### src/rtl/ras_controller.sv
// ras_controller
//   Sequencing controller for the return-address-stack (RAS) storage array.
//   Classifies resolved jal/jalr requests by their x1/x5 link hints, drives
//   the array read/write strobes, keeps the top-of-stack pointer and
//   occupancy count, returns predicted return addresses, and holds
//   per-branch {tos, count} checkpoints for misprediction recovery.
//
// Ports
//   clk_in, rst_n_in             clock, synchronous active-low reset
//   req_valid_in / req_ready_out jump request handshake
//   jal_in, rd_in, rs1_in        instruction class and register hints
//   link_addr_in                 pc+4 to push
//   ckpt_save_in, ckpt_tag_in    snapshot {tos, count} into a slot
//   recover_in, recover_tag_in   restore {tos, count} from a slot
//   ras_wr_*_out                 array write port
//   ras_rd_en_out/addr_out       array read request (data one cycle later)
//   ras_rd_data_in               array read data
//   pred_valid/hit/addr_out      pop result pulse
//   count_out                    current occupancy
//
// state  | meaning
// -------+-----------------------------------------------------------
// IDLE   | ready for a request
// ISSUE  | drive array strobes, update tos/count
// WAIT   | array read in flight, capture read data
// RESP   | present prediction (hit or underflow miss)
module ras_controller #(
    parameter int DEPTH = 16,
    parameter int PTR_W = 4,
    parameter int XLEN  = 64,
    parameter int NCKPT = 4,
    parameter int TAG_W = 2
) (
    input  logic               clk_in,
    input  logic               rst_n_in,
    input  logic               req_valid_in,
    output logic               req_ready_out,
    input  logic               jal_in,
    input  logic [4:0]         rd_in,
    input  logic [4:0]         rs1_in,
    input  logic [XLEN-1:0]    link_addr_in,
    input  logic               ckpt_save_in,
    input  logic [TAG_W-1:0]   ckpt_tag_in,
    input  logic               recover_in,
    input  logic [TAG_W-1:0]   recover_tag_in,
    output logic               ras_wr_en_out,
    output logic [PTR_W-1:0]   ras_wr_addr_out,
    output logic [XLEN-1:0]    ras_wr_data_out,
    output logic               ras_rd_en_out,
    output logic [PTR_W-1:0]   ras_rd_addr_out,
    input  logic [XLEN-1:0]    ras_rd_data_in,
    output logic               pred_valid_out,
    output logic               pred_hit_out,
    output logic [XLEN-1:0]    pred_addr_out,
    output logic [PTR_W:0]     count_out
);

    localparam int CNT_W = PTR_W + 1;
    localparam logic [PTR_W-1:0] TOS_RST  = PTR_W'(DEPTH - 1);
    localparam logic [CNT_W-1:0] CNT_FULL = CNT_W'(DEPTH);

    typedef enum logic [1:0] {S_IDLE, S_ISSUE, S_WAIT, S_RESP} state_t;
    typedef enum logic [1:0] {OP_NONE, OP_PUSH, OP_POP, OP_POPPUSH} op_t;

    state_t            state_q, state_d;
    op_t               op_q, op_d, req_op;
    logic [XLEN-1:0]   link_q, link_d;
    logic [XLEN-1:0]   data_q, data_d;
    logic              hit_q, hit_d;
    logic [PTR_W-1:0]  tos_q, tos_d;
    logic [CNT_W-1:0]  count_q, count_d;
    logic [PTR_W-1:0]  ckpt_tos_q [NCKPT];
    logic [CNT_W-1:0]  ckpt_cnt_q [NCKPT];

    logic              rd_link, rs1_link, accept;
    logic              wr_en, rd_en, pv, ph;
    logic [PTR_W-1:0]  wr_addr, rd_addr;
    logic [XLEN-1:0]   wr_data, pa;

    assign rd_link  = (rd_in == 5'd1) || (rd_in == 5'd5);
    assign rs1_link = (rs1_in == 5'd1) || (rs1_in == 5'd5);

    always_comb begin
        req_op = OP_NONE;
        if (jal_in) begin
            if (rd_link) req_op = OP_PUSH;
        end else if (!rd_link && rs1_link) begin
            req_op = OP_POP;
        end else if (rd_link && !rs1_link) begin
            req_op = OP_PUSH;
        end else if (rd_link && rs1_link) begin
            req_op = (rd_in != rs1_in) ? OP_POPPUSH : OP_PUSH;
        end
    end

    assign req_ready_out = rst_n_in && (state_q == S_IDLE) && !recover_in;
    assign accept        = req_valid_in && req_ready_out;

    always_comb begin
        state_d = state_q;
        op_d    = op_q;
        link_d  = link_q;
        data_d  = data_q;
        hit_d   = hit_q;
        tos_d   = tos_q;
        count_d = count_q;
        wr_en   = 1'b0;
        wr_addr = '0;
        wr_data = '0;
        rd_en   = 1'b0;
        rd_addr = '0;
        pv      = 1'b0;
        ph      = 1'b0;
        pa      = '0;

        unique case (state_q)
            S_IDLE: begin
                if (accept) begin
                    link_d = link_addr_in;
                    unique case (req_op)
                        OP_PUSH: begin
                            op_d    = OP_PUSH;
                            state_d = S_ISSUE;
                        end
                        OP_POP: begin
                            if (count_q != '0) begin
                                op_d    = OP_POP;
                                state_d = S_ISSUE;
                            end else begin
                                // Underflow: report a miss straight away.
                                op_d    = OP_NONE;
                                hit_d   = 1'b0;
                                data_d  = '0;
                                state_d = S_RESP;
                            end
                        end
                        OP_POPPUSH: begin
                            // Nothing to pop on an empty stack: plain push.
                            op_d    = (count_q != '0) ? OP_POPPUSH : OP_PUSH;
                            state_d = S_ISSUE;
                        end
                        default: ;
                    endcase
                end
            end
            S_ISSUE: begin
                unique case (op_q)
                    OP_PUSH: begin
                        wr_en   = 1'b1;
                        wr_addr = tos_q + PTR_W'(1);
                        wr_data = link_q;
                        tos_d   = tos_q + PTR_W'(1);
                        count_d = (count_q == CNT_FULL) ? count_q : count_q + CNT_W'(1);
                        state_d = S_IDLE;
                    end
                    OP_POP: begin
                        rd_en   = 1'b1;
                        rd_addr = tos_q;
                        tos_d   = tos_q - PTR_W'(1);
                        count_d = count_q - CNT_W'(1);
                        state_d = S_WAIT;
                    end
                    OP_POPPUSH: begin
                        // Read-before-write array: the read returns the old entry.
                        rd_en   = 1'b1;
                        rd_addr = tos_q;
                        wr_en   = 1'b1;
                        wr_addr = tos_q;
                        wr_data = link_q;
                        state_d = S_WAIT;
                    end
                    default: state_d = S_IDLE;
                endcase
            end
            S_WAIT: begin
                data_d  = ras_rd_data_in;
                hit_d   = 1'b1;
                state_d = S_RESP;
            end
            S_RESP: begin
                pv      = 1'b1;
                ph      = hit_q;
                pa      = data_q;
                state_d = S_IDLE;
            end
            default: state_d = S_IDLE;
        endcase

        // Recovery overrides everything and kills whatever was in flight.
        if (recover_in) begin
            state_d = S_IDLE;
            op_d    = OP_NONE;
            tos_d   = ckpt_tos_q[recover_tag_in];
            count_d = ckpt_cnt_q[recover_tag_in];
            wr_en   = 1'b0;
            wr_addr = '0;
            wr_data = '0;
            rd_en   = 1'b0;
            rd_addr = '0;
            pv      = 1'b0;
            ph      = 1'b0;
            pa      = '0;
        end
    end

    always_ff @(posedge clk_in) begin
        if (!rst_n_in) begin
            state_q <= S_IDLE;
            op_q    <= OP_NONE;
            link_q  <= '0;
            data_q  <= '0;
            hit_q   <= 1'b0;
            tos_q   <= TOS_RST;
            count_q <= '0;
            for (int i = 0; i < NCKPT; i++) begin
                ckpt_tos_q[i] <= TOS_RST;
                ckpt_cnt_q[i] <= '0;
            end
        end else begin
            state_q <= state_d;
            op_q    <= op_d;
            link_q  <= link_d;
            data_q  <= data_d;
            hit_q   <= hit_d;
            tos_q   <= tos_d;
            count_q <= count_d;
            // Snapshot the pre-update values; a restore of the same slot wins.
            if (ckpt_save_in && !(recover_in && (ckpt_tag_in == recover_tag_in))) begin
                ckpt_tos_q[ckpt_tag_in] <= tos_q;
                ckpt_cnt_q[ckpt_tag_in] <= count_q;
            end
        end
    end

    // Outputs are forced low while reset is held.
    assign ras_wr_en_out   = rst_n_in && wr_en;
    assign ras_wr_addr_out = rst_n_in ? wr_addr : '0;
    assign ras_wr_data_out = rst_n_in ? wr_data : '0;
    assign ras_rd_en_out   = rst_n_in && rd_en;
    assign ras_rd_addr_out = rst_n_in ? rd_addr : '0;
    assign pred_valid_out  = rst_n_in && pv;
    assign pred_hit_out    = rst_n_in && ph;
    assign pred_addr_out   = rst_n_in ? pa : '0;
    assign count_out       = rst_n_in ? count_q : '0;

endmodule
### config.mk
export PLATFORM = asap7
export DESIGN_NAME = ras_controller
export DESIGN_NICKNAME = d
export VERILOG_FILES = /design/src/rtl/ras_controller.sv
export SDC_FILE = /design/constraint.sdc
export NUM_CORES = 1
export LEC_CHECK = 0
export BUFFER_PORTS_ARGS = -buffer_cell BUFx4_ASAP7_75t_R
export CORE_UTILIZATION = 45
export CORNER = TC
export DETAILED_ROUTE_END_ITERATION = 8
export GPL_TIMING_DRIVEN = 1
export PLACE_DENSITY_LB_ADDON = 0.25
export SLEW_MARGIN = 20
export SYNTH_ARGS = -nofsm -noshare
export SYNTH_HDL_FRONTEND = slang
export SYNTH_SLANG_ARGS = --single-unit
### constraint.sdc
# times in ps, capacitances in fF
create_clock -name clk_in -period 770 [get_ports clk_in]
set_input_delay 154 -clock clk_in [delete_from_list [all_inputs] [get_ports clk_in]]
set_output_delay 154 -clock clk_in [all_outputs]
set_load 5 [all_outputs]
### asap7_excerpts/config.mk
# Excerpt of asap7/config.mk
# The design's config.mk overrides what is set with ?=.
export DONT_USE_CELLS          = *x1p*_ASAP7* *xp*_ASAP7*
export DONT_USE_CELLS          += SDF* ICG*
export IO_PLACER_H             ?= M4
export IO_PLACER_V             ?= M5
export PLACE_DENSITY ?= 0.60
export MIN_ROUTING_LAYER       ?= M2
export MIN_CLK_ROUTING_LAYER   ?= M4
export MAX_ROUTING_LAYER       ?= M7
### asap7_excerpts/tech.lef
# Excerpt of asap7/lef/asap7_tech_1x_201209.lef
LAYER M2
  TYPE ROUTING ;
  DIRECTION HORIZONTAL ;
  WIDTH 0.018 ;
  PITCH 0.045 0.036 ;
END M2
LAYER M3
  TYPE ROUTING ;
  DIRECTION VERTICAL ;
  PITCH 0.036 ;
  WIDTH 0.018 ;
END M3
LAYER M4
  TYPE ROUTING ;
  DIRECTION HORIZONTAL ;
  PITCH 0.048 ;
  WIDTH 0.024 ;
END M4
LAYER M5
  TYPE ROUTING ;
  DIRECTION VERTICAL ;
  PITCH 0.048 ;
  WIDTH 0.024 ;
END M5
LAYER M6
  TYPE ROUTING ;
  DIRECTION HORIZONTAL ;
  PITCH 0.064 ;
  WIDTH 0.032 ;
END M6
LAYER M7
  TYPE ROUTING ;
  DIRECTION VERTICAL ;
  PITCH 0.064 ;
  WIDTH 0.032 ;
  TYPE ROUTING ;
  DIRECTION VERTICAL ;
END M7
# Excerpt of asap7/lef/asap7sc7p5t_28_R_1x_220121a.lef
SITE asap7sc7p5t
  CLASS CORE ;
  SIZE 0.054 BY 0.270 ;
END asap7sc7p5t
### asap7_excerpts/setRC.tcl
# Excerpt of asap7/setRC.tcl
# Resistance in kohm and capacitance in fF, per um of wire. Final timing uses extracted values instead.
set_layer_rc -layer M2 -resistance 4.62311E-02 -capacitance 1.84542E-01
set_layer_rc -layer M3 -resistance 3.63251E-02 -capacitance 1.53955E-01
set_layer_rc -layer M4 -resistance 2.03083E-02 -capacitance 1.89434E-01
set_layer_rc -layer M5 -resistance 1.93005E-02 -capacitance 1.71593E-01
set_layer_rc -layer M6 -resistance 1.18619E-02 -capacitance 1.76146E-01
set_layer_rc -layer M7 -resistance 1.25311E-02 -capacitance 1.47030E-01
set_wire_rc -signal -resistance 3.23151E-02 -capacitance 1.73323E-01
set_wire_rc -clock -resistance 5.13971E-02 -capacitance 1.44549E-01
### asap7_excerpts/cells.lib
/* An excerpt, not the whole library; the values are those that the flow read. It holds, for a
   selection of cell families, the type with the most instances after synthesis (run 1). It also
   covers part of the worst setup path after synthesis (run 1). Delay tables are given for some arcs
   of that path, cut to the rows and columns near its slews and loads. All files have the units and
   conditions of the first. Everything else is left out. */
/* asap7/lib/NLDM/asap7sc7p5t_INVBUF_RVT_TT_nldm_220122.lib.gz */
library (asap7sc7p5t_INVBUF_RVT_TT_nldm_211120) {
  delay_model : table_lookup;
  capacitive_load_unit (1,ff);
  leakage_power_unit : "1pW";
  time_unit : "1ps";
  voltage_unit : "1V";
  nom_temperature : 25;
  nom_voltage : 0.7;
  operating_conditions (PVT_0P7V_25C) {
    process : 1;
    temperature : 25;
    voltage : 0.7;
  }
  lu_table_template (delay_template_7x7_x1) {
    variable_1 : input_net_transition;
    variable_2 : total_output_net_capacitance;
  }
  cell (BUFx2_ASAP7_75t_R) {
    area : 0.0729;
    pin (Y) {
      direction : output;
      function : "A";
      timing () {
        related_pin : "A";
        timing_sense : positive_unate;
        timing_type : combinational;
        cell_fall (delay_template_7x7_x1) {
          index_1 ("10, 20");
          index_2 ("1.44, 2.88, 5.76, 11.52");
          values ( \
            "20.1543, 23.2247, 28.4881, 38.1668", \
            "23.8343, 26.8191, 32.0155, 41.7962" \
          );
        }
      }
    }
    pin (A) {
      direction : input;
      capacitance : 0.534279;
      rise_capacitance : 0.534279;
      fall_capacitance : 0.53423;
    }
  }
  cell (BUFx3_ASAP7_75t_R) {
    area : 0.08748;
    pin (Y) {
      direction : output;
      function : "A";
      timing () {
        related_pin : "A";
        timing_sense : positive_unate;
        timing_type : combinational;
        cell_fall (delay_template_7x7_x1) {
          index_1 ("5, 10, 20, 40, 80");
          index_2 ("5.76, 11.52");
          values ( \
            "22.6254, 29.2754", \
            "24.3236, 30.9962", \
            "27.9728, 34.4761", \
            "34.4179, 41.1153", \
            "43.3931, 50.3196" \
          );
        }
      }
    }
    pin (A) {
      direction : input;
      capacitance : 0.62959;
      rise_capacitance : 0.62959;
      fall_capacitance : 0.629566;
    }
  }
  cell (INVx1_ASAP7_75t_R) {
    area : 0.04374;
    leakage_power () {
      value : 51.1588;
    }
    pin (Y) {
      direction : output;
      function : "!A";
      timing () {
        related_pin : "A";
        timing_sense : negative_unate;
        timing_type : combinational;
        cell_rise (delay_template_7x7_x1) {
          index_1 ("5, 10, 20, 40");
          index_2 ("1.44, 2.88");
          values ( \
            "9.84125, 15.5755", \
            "11.6159, 17.3129", \
            "15.2686, 21.1646", \
            "20.6986, 28.2361" \
          );
        }
      }
    }
    pin (A) {
      direction : input;
      capacitance : 0.619928;
      rise_capacitance : 0.619928;
      fall_capacitance : 0.619647;
    }
  }
}
/* asap7/lib/NLDM/asap7sc7p5t_SEQ_RVT_TT_nldm_220123.lib */
library (asap7sc7p5t_SEQ_RVT_TT_nldm_220123) {
  cell (DFFHQNx1_ASAP7_75t_R) {
    area : 0.2916;
    leakage_power () {
      value : 229.737;
    }
    pin (QN) {
      direction : output;
      function : "IQN";
    }
    pin (CLK) {
      direction : input;
      capacitance : 0.474736;
      rise_capacitance : 0.474467;
      fall_capacitance : 0.474736;
    }
    pin (D) {
      direction : input;
      capacitance : 0.558822;
      rise_capacitance : 0.558822;
      fall_capacitance : 0.555706;
    }
    ff (IQN,IQNN) {
      clocked_on : "CLK";
      next_state : "!D";
    }
  }
}
/* asap7/lib/NLDM/asap7sc7p5t_SIMPLE_RVT_TT_nldm_211120.lib.gz */
library (asap7sc7p5t_SIMPLE_RVT_TT_nldm_211120) {
  lu_table_template (delay_template_7x7_x1) {
    variable_1 : input_net_transition;
    variable_2 : total_output_net_capacitance;
  }
  cell (NAND2x1_ASAP7_75t_R) {
    area : 0.08748;
    leakage_power () {
      value : 91.2355;
    }
    pin (Y) {
      direction : output;
      function : "(!A) + (!B)";
      timing () {
        related_pin : "B";
        timing_sense : negative_unate;
        timing_type : combinational;
        cell_fall (delay_template_7x7_x1) {
          index_1 ("20, 40");
          index_2 ("1.44, 2.88, 5.76");
          values ( \
            "13.1088, 17.7457, 25.9856", \
            "16.8992, 23.1671, 32.7547" \
          );
        }
      }
    }
    pin (A) {
      direction : input;
      capacitance : 0.990183;
      rise_capacitance : 0.990183;
      fall_capacitance : 0.953971;
    }
    pin (B) {
      direction : input;
      capacitance : 0.990331;
      rise_capacitance : 0.988843;
      fall_capacitance : 0.990331;
    }
  }
  cell (NOR2x1_ASAP7_75t_R) {
    area : 0.08748;
    leakage_power () {
      value : 82.0628;
    }
    pin (Y) {
      direction : output;
      function : "(!A * !B)";
      timing () {
        related_pin : "B";
        timing_sense : negative_unate;
        timing_type : combinational;
        cell_rise (delay_template_7x7_x1) {
          index_1 ("20, 40, 80");
          index_2 ("1.44, 2.88, 5.76");
          values ( \
            "15.8252, 21.623, 32.8967", \
            "20.4139, 27.8606, 39.4473", \
            "26.358, 36.3008, 51.8688" \
          );
        }
      }
    }
    pin (A) {
      direction : input;
      capacitance : 1.00136;
      rise_capacitance : 0.963743;
      fall_capacitance : 1.00136;
    }
    pin (B) {
      direction : input;
      capacitance : 1.01718;
      rise_capacitance : 1.01718;
      fall_capacitance : 1.01471;
    }
  }
  cell (OR4x1_ASAP7_75t_R) {
    area : 0.10206;
    pin (Y) {
      direction : output;
      function : "(A) + (B) + (C) + (D)";
      timing () {
        related_pin : "D";
        timing_sense : positive_unate;
        timing_type : combinational;
        cell_fall (delay_template_7x7_x1) {
          index_1 ("20, 40, 80");
          index_2 ("0.72, 1.44");
          values ( \
            "39.549, 43.6281", \
            "42.9612, 47.0284", \
            "47.8582, 52.0525" \
          );
        }
      }
    }
    pin (A) {
      direction : input;
      capacitance : 0.596175;
      rise_capacitance : 0.596175;
      fall_capacitance : 0.592498;
    }
    pin (B) {
      direction : input;
      capacitance : 0.551855;
      rise_capacitance : 0.541074;
      fall_capacitance : 0.551855;
    }
    pin (C) {
      direction : input;
      capacitance : 0.547777;
      rise_capacitance : 0.537029;
      fall_capacitance : 0.547777;
    }
    pin (D) {
      direction : input;
      capacitance : 0.567232;
      rise_capacitance : 0.554792;
      fall_capacitance : 0.567232;
    }
  }
}
Use of the excerpt's cells after synthesis (run 1)
{"lib_cell": "DFFHQNx1", "n": 178, "total_area_um2": 51.905}
{"lib_cell": "NOR2x1", "n": 143, "total_area_um2": 12.510}
{"lib_cell": "INVx1", "n": 112, "total_area_um2": 4.899}
{"lib_cell": "NAND2x1", "n": 92, "total_area_um2": 8.048}
{"lib_cell": "BUFx2", "n": 69, "total_area_um2": 5.030}
{"lib_cell": "BUFx3", "n": 7, "total_area_um2": 0.612}
{"lib_cell": "OR4x1", "n": 5, "total_area_um2": 0.510}
{"lib_cell": "other types (24)", "n": 332, "total_area_um2": 36.887}
{"lib_cell": "total", "n": 938, "total_area_um2": 120.402}

Worst setup path after synthesis (run 1), arc by arc
No wires, ideal clock.
{"block": "synth_path_start", "path_type": "input-to-output", "port_arrival_ps": 154.0}
{"lib_cell": "BUFx3", "pins": "A -> Y", "edge_in_out": "fall -> fall", "input_slew_ps": 0.0, "output_load_fF": 5.95, "cell_delay_ps": 21.1, "out_arrival_ps": 175.1}
{"lib_cell": "INVx1", "pins": "A -> Y", "edge_in_out": "fall -> rise", "input_slew_ps": 17.9, "output_load_fF": 2.39, "cell_delay_ps": 18.4, "out_arrival_ps": 193.5}
{"lib_cell": "NAND2x1", "pins": "B -> Y", "edge_in_out": "rise -> fall", "input_slew_ps": 24.8, "output_load_fF": 2.82, "cell_delay_ps": 18.9, "out_arrival_ps": 212.4}
{"lib_cell": "OR4x1", "pins": "D -> Y", "edge_in_out": "fall -> fall", "input_slew_ps": 23.8, "output_load_fF": 0.53, "cell_delay_ps": 39.1, "out_arrival_ps": 251.5}
{"lib_cell": "BUFx2", "pins": "A -> Y", "edge_in_out": "fall -> fall", "input_slew_ps": 12.8, "output_load_fF": 2.76, "cell_delay_ps": 24.0, "out_arrival_ps": 275.5}
{"lib_cell": "BUFx2", "pins": "A -> Y", "edge_in_out": "fall -> fall", "input_slew_ps": 14.0, "output_load_fF": 8.95, "cell_delay_ps": 35.3, "out_arrival_ps": 310.7}
{"lib_cell": "BUFx3", "pins": "A -> Y", "edge_in_out": "fall -> fall", "input_slew_ps": 34.1, "output_load_fF": 10.15, "cell_delay_ps": 37.6, "out_arrival_ps": 348.3}
{"lib_cell": "NOR2x1", "pins": "B -> Y", "edge_in_out": "fall -> rise", "input_slew_ps": 27.4, "output_load_fF": 5.00, "cell_delay_ps": 32.3, "out_arrival_ps": 380.6}
{"block": "synth_path_end", "arrival_time_ps": 380.6, "required_time_ps": 616.0, "path_slack_ps": 235.4}

==> summary.txt, run 1 <==
Run status
  – Status: finished with violations
  – Failing checks: max-slew violations

Critical path
  – Worst path arrival time: 504 ps
  – Max incr delay on CP: about 94 ps
  – CP startpoint: rst_n_in
  – Max stage delay cell, worst path: AND2x2
  – CP Depth: 4
  – Worst path top cell family by delay: buffers and inverters
  – R2r setup slk: about 360 ps
  – CP max FO: ~160
  – Crit start category: primary input
  – FF-to-FF Start: op_q[1]$_SDFFE_PP0P_
  – Reg2Reg Depth: 9
  – Worst Path Buf+Inv: 3
  – R2r endpoint: count_q[4]$_SDFFE_PN0P_
  – Setup crit end: count_out[1]
  – WP data required: 616 ps
  – Critical path class: primary input to output port
  – Most common cell on crit path: BUFx4
  – CP endpoint kind: output port
  – Critical-path cell list: BUFx4, BUFx6f, AND2x2, BUFx4

Pwr
  – Clock power frac: 42.0%
  – PD cells: between 3000 and 4000 nW/um^2
  – Switching power share of the total: ~25%
  – Combinational Power Share: 10.3%
  – Worst VDD drop: 1.72 mV
  – Pint: 459 uW
  – P_sw: 152 uW
  – Leak pwr: 154 nW
  – Reg power frac: 47.7%

CTS
  – CTS buffer count: 17
  – Clock root buffer: BUFx4
  – CTS tree: built
  – CTS resizes: 0
  – Max clock buf depth: 2
  – TritonCTS Sinks: 178
  – Post-CTS setup buffers: 0
  – Worst skew pair latency: approximately 86 ps
  – Maximum level of the CTS H-tree: 4
  – Reg clk slew, reported paths: between 20 and 25 ps
  – Hold buffers post-CTS: 0

Synth
  – Count leader, synth: DFFHQNx1
  – Cell taking the most area after synthesis: DFFHQNx1
  – Seq/Total Area, Yosys: 43.1%
  – Synth top area cells: DFFHQNx1, NOR2x1, OA211x2
  – Synth Register Bits: 178
  – Yosys warns: 1
  – Most used DFF post-synth: DFFHQNx1
  – Top cell type's share of synthesized area: a little over two fifths
  – Commonest cells in the netlist: DFFHQNx1, NOR2x1, INVx1
  – Cells after synthesis: 938
  – Avg Inst Size Synth: about 0.13 sq um
  – Post-Synthesis Net Count: about 1100
  – Async SR Flop Fraction: 0%
  – Distinct cells, synth: 31
  – Post-Syn Area: about 120 sq um

GRT
  – Congestion Overflow GR: 0
  – First-pass GRT wire length: 4.45 mm
  – Largest net degree at the start of global routing: 165
  – GRT Total Usage: between 10% and 20%
  – Vias in the first global route: ~8300

Layout
  – Sequential cell area: approximately 52 sq um
  – Layout cell share with drive strength beyond 1: about two fifths
  – Area of the multi-input gates: 57.0 sq um
  – Nets: 1322
  – Synth-to-Final Area Change: 28.7%
  – Inserted Diodes: 0
  – FILL cells: 1368

STA
  – Total negative slack: 0 ps
  – Max Clock Skew: 6.74 ps
  – Final Cycle Share: 85.4%
  – Max-slew headroom: -69.6%
  – Final worst-path setup slack: 112 ps
  – RSZ-0062 raised after global routing: false
  – # setup viols final: 0
  – Post-layout min period: 658 ps
  – Pins Over Slew Limit: around 130
  – Hold Fails Final Rpt: 0
  – FMAX: 1520 MHz
  – Least-Margin Pin Slew: between 500 and 600 ps

Flow run
  – Max Cap Viol: 0

Route
  – Iter 0 DRT Violations: 250
  – Drt drc: 0
  – Routed wl M4: between 300 and 400 um
  – DR WL/cell: 2.25 um
  – Routed vias: approximately 9300
  – Initial DRT Pass Iterations: 3
  – M3 wire len: 1.25 mm
  – Post-route ant nets: 0
  – Post-DR vias/cell: about 7.1
  – Wl on M2: 1.14 mm
  – Drt total wl: 2.93 mm

Placement
  – Place WS: 144 ps
  – Routability cong.: 0.575
  – Port bufs: 293
  – DP HPWL: about 2.1 mm

Floorplan
  – DIE HEIGHT: about 18 um
  – FP Rows: 60
  – Die ar.: 337 sq um
  – Die span in x: 18.4 um
  – Core area: 264 sq um
  – Initial core utilization: 45.6%
  – I/O pin cnt: 294

Min path
  – Hold Crit Class: flip-flop to flip-flop
==> routing by layer <==
layer / part of all wire [%] / GRT usage [%]
M7: 0 / 0
M6: 0 / 0
M5: 6.6 / 4.88
M4: 12 / 4.20
M3: 43 / 17.4
M2: 39 / 24.4
==> through the flow <==
stage / util [%] / power, mW / cell area (sq um) / hold WS [ps] / std cells
finish: 58.6 / 0.611 / 155 / 52.4 / 1305
global route: 58.6 / 0.623 / 155 / 53.7 / 1305
CTS: 58.6 / 0.613 / 155 / 53.0 / 1305
detailed placement: 56.0 / 0.364 / 148 / 53.0 / 1274
global placement: 56.0 / 0.363 / 148 / 52.4 / 1274
floorplan: - / 0.341 / 120 / 50.9 / 938
==> placed cells by master, fill, tap and decap left out, types with 17 or more instances in the layout <==
cell type	n
BUFx4	294
DFFHQNx1	178
NOR2x1	143
INVx1	112
NAND2x1	92
OA211x2	91
AO32x1	66
OR3x1	32
AND3x1	24
AOI21x1	19
OAI21x1	17
==> kinds of logic (layout without fill, tap and decap cells) <==
family | Yosys count | count (layout) | synth area share, %
AND/OR/NAND/NOR | 327 | 327 | 24.1
XOR/XNOR | 11 | 11 | 1.47
buffers and inverters | 195 | 442 | 9.53
AO/OA/AOI/OAI | 226 | 226 | 21.6
adder cells (fa/ha/maj) | 1 | 1 | 0.170
flip-flops | 178 | 178 | 43.1
==> flip-flops by register name (all words and copies together), names as in the netlist <==
| register | cells |
|---|---|
| ckpt_cnt_q | 20 |
| state_q | 2 |
| hit_q | 1 |
| link_q | 64 |
| op_q | 2 |
| data_q | 64 |
| ckpt_tos_q | 16 |
| count_q | 5 |
| tos_q | 4 |
==> power groups by stage <==
stage,combinational (mW),sequential (mW),clock (mW)
2_1_floorplan,0.0433,0.298,0
3_3_place_gp,0.0619,0.302,0
3_5_place_dp,0.0623,0.301,0
4_1_cts,0.0625,0.292,0.259
5_1_grt,0.0654,0.291,0.266
6_report,0.0630,0.291,0.257
==> worst reg2reg max path: stages, from the launching register on <==
cell      delay, ps
DFFHQNx1         95
INVx1            55
NAND2x1          30
INVx1            20
FAx1             51
NOR2x1           19
OA211x2          42
OA211x2          32
AO21x1           22
AO32x1           31
==> layout make-up <==
type                    instances  area share, %
multi-input cells             565           36.8
flip-flops and latches        178           33.5
repair buffers                298           19.7
inverters                     113           3.20
clock buffers                  20           3.02
well taps                     120           2.26
clock inverters                11           1.46
==> how the worst min path moves through the flow <==
stage,start,end,slack (ps),cells past startpoint
after floorplan,ckpt_tos_q[3][2]$_DFFE_PP_,ckpt_tos_q[3][2]$_DFFE_PP_,51,1
after global placement,ckpt_tos_q[3][2]$_DFFE_PP_,ckpt_tos_q[3][2]$_DFFE_PP_,52,1
after detailed placement,ckpt_tos_q[3][2]$_DFFE_PP_,ckpt_tos_q[3][2]$_DFFE_PP_,53,1
after CTS,ckpt_tos_q[3][2]$_DFFE_PP_,ckpt_tos_q[3][2]$_DFFE_PP_,53,1
after global routing,ckpt_tos_q[3][2]$_DFFE_PP_,ckpt_tos_q[3][2]$_DFFE_PP_,54,1
final,ckpt_tos_q[3][2]$_DFFE_PP_,ckpt_tos_q[3][2]$_DFFE_PP_,52,1
Note: power is estimated with default switching activity, not from simulation.
==> run 2, diff against run 1 <==
--- a/config.mk
+++ b/config.mk
@@ -8,6 +8,7 @@
 export BUFFER_PORTS_ARGS = -buffer_cell BUFx4_ASAP7_75t_R
 export CORE_UTILIZATION = 45
 export CORNER = TC
+export CTS_CLUSTER_DIAMETER = 20
 export DETAILED_ROUTE_END_ITERATION = 8
 export GPL_TIMING_DRIVEN = 1
 export PLACE_DENSITY_LB_ADDON = 0.25
==> constraint.sdc (replaced) <==
# times in ps, capacitances in fF
create_clock -name clk_in -period 770 [get_ports clk_in]
set_input_delay 38.5 -clock clk_in [delete_from_list [all_inputs] [get_ports clk_in]]
set_output_delay 38.5 -clock clk_in [all_outputs]
set_load 5 [all_outputs]
==> run 2 against run 1 <==
Compared with the run above: the flow now finishes without violations; core utilization rose by 5.3 points; worst setup slack better by 150 ps; via count grew 11%; worst hold slack worse by 49 ps; critical path depth is 1 higher; clock power increased by 2%; non-clock buffer count increased by 191; cell count is 15% higher; register-to-register slack about the same; maximum frequency increased by 30%; critical endpoint is now ras_wr_data_out[57]; largest power group unchanged.
==> summary.txt, run 2 (synthesis results as in run 1) <==
Floorplan
  – Die span in x: 18.4 um (unchanged)
  – Die ar.: 337 sq um (unchanged)
  – Initial core utilization: 45.6% (unchanged)
  – Core area: 264 sq um (unchanged)
  – FP Rows: 60 (unchanged)
  – DIE HEIGHT: 18.4 um (unchanged)
  – I/O pin cnt: 294 (unchanged)

Pwr
  – PD cells: 3760 nW/um^2 (-4.6%)
  – Power Total: 635 uW (+4.0%)
  – Worst VDD drop: 1.74 mV (+1.3%)
  – Leak pwr: 167 nW (+9.0%)

Placement
  – DP HPWL: 2.09 mm (about the same)
  – Port bufs: 293 (unchanged)
  – DP Area: 148 sq um (about the same)
  – Routability cong.: 0.567 (-1.4%)

Route
  – Routed vias: 10300 (+11%)
  – Routed wl M4: 390 um (+11%)
  – Drt total wl: 3.17 mm (+8.0%)
  – M3 wire len: 1.45 mm (+16%)
  – Initial DRT Pass Iterations: 4 (+1)
  – Iter 0 DRT Violations: 243 (-2.8%)
  – Drt drc: 0 (unchanged)
  – Wl on M2: 1.18 mm (+3.3%)
  – Post-DR vias/cell: 6.91 (-2.8%)
  – Post-route ant nets: 0 (unchanged)
  – DR WL/cell: 2.12 um (-5.8%)

CTS
  – CTS tree: built
  – Max clock buf depth: 2 (unchanged)
  – TritonCTS Sinks: 178 (unchanged)
  – Reg clk slew, reported paths: 17 ps (-3 ps)
  – Worst skew pair latency: 85 ps (about the same)
  – CTS resizes: 0 (unchanged)
  – Clock root buffer: BUFx4
  – Maximum level of the CTS H-tree: 4 (unchanged)
  – Post-CTS setup buffers: 0 (unchanged)
  – CTS buffer count: 17 (unchanged)

GRT
  – Congestion Overflow GR: 0 (unchanged)
  – First-pass GRT wire length: 4.76 mm (+7.0%)
  – Vias in the first global route: 9285 (+11%)
  – Largest net degree at the start of global routing: 134 (-19%)
  – GRT Total Usage: 10.8% (+0.53 points)

STA
  – FMAX: 1980 MHz (+30%)
  – # setup viols final: 0 (unchanged)
  – Total negative slack: 0 ps (unchanged)
  – Post-layout min period: 504 ps (-153 ps)
  – Max-slew headroom: 2.89% (+73 points)
  – RSZ-0062 raised after global routing: false
  – Max Clock Skew: 5.55 ps (-1.19 ps)
  – Final Cycle Share: 65.5% (-20 points)
  – Hold Fails Final Rpt: 0 (unchanged)
  – Least-Margin Pin Slew: 311 ps (-232 ps)
  – Pins Over Slew Limit: 0 (-100%)

Layout
  – Nets: 1513 (+14%)
  – Inserted Diodes: 0 (unchanged)
  – Final core occ: 63.9% (+5.3 points)
  – Post-route cell area: 169 sq um (+9.0%)
  – Commonest non-fill, non-tap cell in the layout: BUFx4
  – Synth-to-Final Area Change: 40.2%
  – Largest regs: data_q: 64 flops, link_q: 64 flops, ckpt_cnt_q: 20 flops
  – Layout cell share with drive strength beyond 1: 47.6% (+8.5 points)
  – Most frequent cells in the layout: BUFx4, BUFx2, DFFHQNx1

Critical path
  – CP max FO: 47 (-71%)
  – Critical path class: flip-flop to output port
  – Critical-path cell list: INVx1, OR4x1, BUFx6f, NOR2x1, BUFx4
  – Worst path top cell family by delay: buffers and inverters
  – Setup crit end: ras_wr_data_out[57]
  – Reg2Reg Depth: 9 (unchanged)
  – Crit start category: flip-flop
  – CP startpoint: state_q[1]$_SDFFE_PP0P_
  – FF-to-FF Start: op_q[1]$_SDFFE_PP0P_
  – Worst path arrival time: 466 ps (-38 ps)
  – Max incr delay on CP: 118 ps (+24 ps)
  – R2r setup slk: 363 ps (about the same)
  – Worst Path Buf+Inv: 3 (unchanged)
  – CP endpoint kind: output port
  – R2r endpoint: count_q[4]$_SDFFE_PN0P_
  – Max stage delay cell, worst path: OR4x1
  – WP data required: 732 ps (+116 ps)
  – CP Depth: 5 (+1)

Flow run
  – Max Cap Viol: 0 (unchanged)

Min path
  – Hold Crit Class: primary input to flip-flop

Run status
  – Status: finished clean
run 2: cell type report:
class	instances	area [sq um]
Sequential cell	178	51.9
Clock inverter	9	1.33
Timing Repair Buffer	489	44.8
Clock buffer	23	5.26
Tap cell	120	3.50
Multi-Input combinational cell	565	57.0
Fill cell	1278	95.4
Inverter	113	4.96
run 2: how the worst min path moves through the flow:
stage	endpoint	cells after the start	start	slack, ps
4_1_cts	data_q[38]$_SDFFE_PN0P_	3	ras_rd_data_in[38]	0.1
5_1_grt	data_q[0]$_SDFFE_PN0P_	3	ras_rd_data_in[0]	0.02
3_3_place_gp	ckpt_tos_q[3][2]$_DFFE_PP_	1	ckpt_tos_q[3][2]$_DFFE_PP_	52
3_5_place_dp	ckpt_tos_q[3][2]$_DFFE_PP_	1	ckpt_tos_q[3][2]$_DFFE_PP_	54
6_report	data_q[41]$_SDFFE_PN0P_	3	ras_rd_data_in[41]	4
2_1_floorplan	data_q[10]$_SDFFE_PN0P_	1	ras_rd_data_in[10]	50
run 2: per-layer routing:
metal / vias up / track usage, % / share of wire (%)
M7: - / 0 / 0
M6: 0 / 0 / 0
M5: 2 / 4.14 / 4.7
M4: 151 / 4.22 / 12
M3: 762 / 19.6 / 46
M2: 5395 / 25.2 / 37
M1: 4036 / - / -
run 2: worst reg2reg max path: stages, from the launching register on:
cell and delay [ps]:
DFFHQNx1 96, INVx1 56, NAND2x1 32, INVx1 20, FAx1 49, NOR2x1 19, OA211x2 42, OA211x2 33
AO21x1 22, AO32x1 31
run 2: through the flow:
stage | worst slack (ps) | hold WS (ps) | instances
6_report | 266 | 3.71 | 1497
5_1_grt | 250 | 0.0236 | 1497
4_1_cts | 275 | 0.110 | 1462
3_5_place_dp | 287 | 53.7 | 1273
3_3_place_gp | 293 | 52.0 | 1273
2_1_floorplan | 463 | 49.8 | 938
run 2: timing repair:
item	4_1_cts	5_1_grt
hold endpoints to repair	128	33
hold buffers	157	33
setup endpoints to repair	0	0
run 2: power by group:
| group | internal, mW | switching (mW) |
|---|---|---|
| registers | 0.283 | 0.00852 |
| logic | 0.0492 | 0.0316 |
| clock network | 0.152 | 0.111 |
| total | 0.484 | 0.151 |
==> run 3, diff against run 2 <==
--- a/config.mk
+++ b/config.mk
@@ -5,6 +5,7 @@
 export SDC_FILE = /design/constraint.sdc
 export NUM_CORES = 1
 export LEC_CHECK = 0
+export ABC_AREA = 1
 export BUFFER_PORTS_ARGS = -buffer_cell BUFx4_ASAP7_75t_R
 export CORE_UTILIZATION = 45
 export CORNER = TC
==> constraint.sdc (replaced) <==
# times in ps, capacitances in fF
create_clock -name clk_in -period 420 [get_ports clk_in]
set_input_delay 21 -clock clk_in [delete_from_list [all_inputs] [get_ports clk_in]]
set_output_delay 21 -clock clk_in [all_outputs]
set_load 5 [all_outputs]
==> run 3 against run 2 <==
Compared with the run above: synthesized area grew 12%; sequential power up 83%; sequential share of layout area shrank 4.1 points; cell count rose by 20%; via count up 9.9%; clock power is 98% higher; register-to-register slack got worse by 280 ps; combinational power grew 130%; core utilization is 2.6 points higher; worst hold slack lost 1.3 ps.
==> summary.txt, run 3 <==
Pwr
  – Leak pwr: 199 nW (+19%)
  – Clock power frac: 41.9% (+0.5 points)
  – Reg power frac: 43.0% (-2.9 points)
  – PD cells: 6360 nW/um^2 (+69%)
  – Pint: 924 uW (+91%)
  – Worst VDD drop: 3.05 mV (+76%)
  – P_sw: 315 uW (+110%)
  – Combinational Power Share: 15.0% (+2.3 points)
  – Switching power share of the total: 25.4% (+1.7 points)

STA
  – Least-Margin Pin Slew: 280 ps (-30.6 ps)
  – Final Cycle Share: 94.8%
  – RSZ-0062 raised after global routing: false
  – Total negative slack: 0 ps (unchanged)
  – # setup viols final: 0 (unchanged)
  – Post-layout min period: 398 ps
  – Pins Over Slew Limit: 0 (unchanged)
  – Max Clock Skew: 6.55 ps (+1.00 ps)
  – Hold Fails Final Rpt: 0 (unchanged)
  – Max-slew headroom: 12.4% (+9.6 points)
  – FMAX: 2510 MHz

Min path
  – Hold EP: data_q[23]$_SDFFE_PN0P_
  – Hold Crit Class: primary input to flip-flop
  – Hold Path Depth: 5 (+2)
  – Hold_sp: ras_rd_data_in[23]

CTS
  – Reg clk slew, reported paths: 19 ps (+2 ps)
  – Post-CTS setup buffers: 0 (unchanged)
  – CTS tree: built
  – CTS buffer count: 17 (unchanged)
  – Max clock buf depth: 2 (unchanged)
  – Clock root buffer: BUFx4
  – TritonCTS Sinks: 178 (unchanged)
  – Maximum level of the CTS H-tree: 4 (unchanged)
  – Worst skew pair latency: 87 ps (+3 ps)

Synth
  – Cell taking the most area after synthesis: DFFHQNx1
  – Count leader, synth: NAND2x1
  – Synth Register Bits: 178 (unchanged)
  – Most used DFF post-synth: DFFHQNx1
  – Post-Syn Area: 135 sq um (+12%)
  – Seq/Total Area, Yosys: 38.5% (-4.6 points)
  – Async SR Flop Fraction: 0% (unchanged)
  – Synth top area cells: DFFHQNx1, NAND2x1, AOI21x1
  – Commonest cells in the netlist: NAND2x1, DFFHQNx1, NOR2x1
  – Yosys warns: 1 (unchanged)
  – Top cell type's share of synthesized area: 38.5% (-4.6 points)
  – Avg Inst Size Synth: 0.125 sq um (-2.8%)
  – Distinct cells, synth: 34 (+9.7%)
  – Post-Synthesis Net Count: 1228 (+13%)
  – Cells after synthesis: 1079 (+15%)

Floorplan
  – FP Rows: 63 (+5.0%)
  – Die span in x: 19.3 um (+5.1%)
  – I/O pin cnt: 294 (unchanged)
  – Die ar.: 372 sq um (+11%)
  – Core area: 293 sq um (+11%)
  – DIE HEIGHT: 19.3 um (+5.1%)
  – Initial core utilization: 46.0% (+0.39 points)

Critical path
  – Critical-path cell list: INVx2, NAND2x2, NOR2x1, AND2x2, INVx2, BUFx12f, NOR2x1, BUFx4
  – Worst path top cell family by delay: buffers and inverters
  – CP endpoint kind: output port
  – WP data required: 399 ps (-333 ps)
  – Worst Path Buf+Inv: 4 (+1)
  – Max stage delay cell, worst path: DFFHQNx1
  – Max incr delay on CP: 67 ps (-51 ps)
  – FF-to-FF Start: state_q[1]$_SDFFE_PP0P_
  – R2r setup slk: 85 ps (-278 ps)
  – Worst path arrival time: 377 ps (-89 ps)
  – R2r endpoint: link_q[31]$_SDFFE_PN0P_
  – Critical path class: flip-flop to output port
  – Crit start category: flip-flop
  – Reg2Reg Depth: 5 (-4)
  – CP max FO: 64 (+36%)

Layout
  – Nets: 1802 (+19%)
  – Post-route cell area: 195 sq um (+16%)
  – Final core occ: 66.5% (+2.6 points)
  – Synth-to-Final Area Change: 44.8%
  – Commonest non-fill, non-tap cell in the layout: BUFx2
  – Layout cell share with drive strength beyond 1: 49.8% (+2.2 points)
  – Largest regs: data_q: 64 flops, link_q: 64 flops, ckpt_cnt_q: 20 flops
  – Most frequent cells in the layout: BUFx2, BUFx4, NAND2x1
  – Post-route non-filler standard cell count: 1790 (+20%)
  – Inserted Diodes: 0 (unchanged)

GRT
  – First-pass GRT wire length: 5.22 mm (+9.7%)
  – Largest net degree at the start of global routing: 132 (-1.5%)
  – Congestion Overflow GR: 0 (unchanged)
  – GRT Total Usage: 10.9% (+0.096 points)
  – Vias in the first global route: 10600 (+15%)

Placement
  – Placed Instances: 1443 (+13%)
  – DP HPWL: 2.23 mm (+6.7%)
  – Port bufs: 293 (unchanged)
  – Routability cong.: 0.550 (-3.0%)
  – DP Area: 164 sq um (+11%)

Route
  – Drt total wl: 3.39 mm (+6.9%)
  – Routed wl M4: 345 um (-12%)
  – Drt drc: 0 (unchanged)
  – Wl on M2: 1.20 mm (+2.4%)
  – Iter 0 DRT Violations: 215 (-12%)
  – Post-route ant nets: 0 (unchanged)
  – Routed vias: 11400 (+9.9%)
  – Post-DR vias/cell: 6.35 (-8.1%)
  – Initial DRT Pass Iterations: 4 (unchanged)
  – M3 wire len: 1.64 mm (+13%)
  – DR WL/cell: 1.89 um (-11%)

Run status
  – Status: finished clean

Flow run
  – Max Cap Viol: 0 (unchanged)
run 3: cell types whose count changed after synthesis, sizes merged, moves of 24 or more:
| cell | before | now |
|---|---|---|
| AND2 | 12 | 76 |
| AO32 | 66 | 0 |
| AOI21 | 19 | 95 |
| NAND2 | 92 | 228 |
| OAI21 | 17 | 44 |
| NOR2 | 143 | 119 |
| OR3 | 32 | 2 |
| OA211 | 91 | 64 |
run 3: kinds of logic (layout without fill, tap and decap cells):
group / after synthesis / count (layout) / share of synthesized area (%)
simple gates: 456 / 456 / 30.8
fa+ha+maj: 1 / 1 / 0.152
xor+xnor: 8 / 8 / 0.953
buf+inv: 177 / 762 / 7.75
compound gates: 259 / 259 / 21.8
flops: 178 / 178 / 38.5
run 3: tightest hold or removal path: cells and delay by family:
family | cells | cell delay [ps]
AOI/OAI and AO/OA | 1 | 10
buffers and inverters | 3 | 58
and+or+nand+nor | 1 | 12
run 3: through the flow:
step	hold slack, ps	power [mW]	worst slack [ps]
2_1_floorplan	31.0	0.643	119
3_3_place_gp	51.0	0.691	86.9
3_5_place_dp	51.3	0.692	85.6
4_1_cts	0.0126	1.24	4.81
5_1_grt	0.147	1.26	5.57
6_report	2.41	1.24	22.0
run 3: area by class of cell:
cell class | count | area [sq um]
clock inverters | 8 | 2.06
flip-flops and latches | 178 | 51.9
clock buffers | 22 | 5.55
fillers | 1399 | 98.0
repair buffers | 621 | 54.4
well taps | 126 | 3.67
inverters | 111 | 5.02
multi-input cells | 724 | 72.4
run 3: layer usage:
metal / up-vias / global-route usage [%] / part of all wire, %
M1: 4582 / - / -
M2: 5930 / 24.2 / 35
M3: 653 / 22.1 / 48
M4: 204 / 3.18 / 10
M5: 0 / 3.46 / 5.9
M6: 0 / 0 / 0
M7: - / 0 / 0
run 3: repair_timing:
action	CTS	global route
hold buffers	294	23
endpoints found under the setup margin	0	64
gates resized for setup	0	3
hold endpoints to repair	152	23
run 3: worst max-delay path by stage:
stage / from / to / slack [ps] / cells past startpoint
global placement: recover_in / link_q[28]$_SDFFE_PN0P_ / 87 / 7
floorplan: state_q[0]$_SDFFE_PP0P_ / ras_wr_data_out[10] / 119 / 7
detailed placement: recover_in / link_q[26]$_SDFFE_PN0P_ / 86 / 7
CTS: state_q[0]$_SDFFE_PP0P_ / ras_wr_data_out[35] / 5 / 8
global route: state_q[0]$_SDFFE_PP0P_ / ras_wr_data_out[31] / 6 / 8
finish: state_q[0]$_SDFFE_PP0P_ / ras_wr_data_out[21] / 22 / 8
run 3: power by group through the flow:
stage / Combinational, mW / Clock [mW] / Sequential, mW
5_1_grt: 0.194 / 0.537 / 0.534
6_report: 0.186 / 0.520 / 0.534
4_1_cts: 0.182 / 0.523 / 0.534
3_5_place_dp: 0.139 / 0 / 0.552
2_1_floorplan: 0.0918 / 0 / 0.551
3_3_place_gp: 0.139 / 0 / 0.552
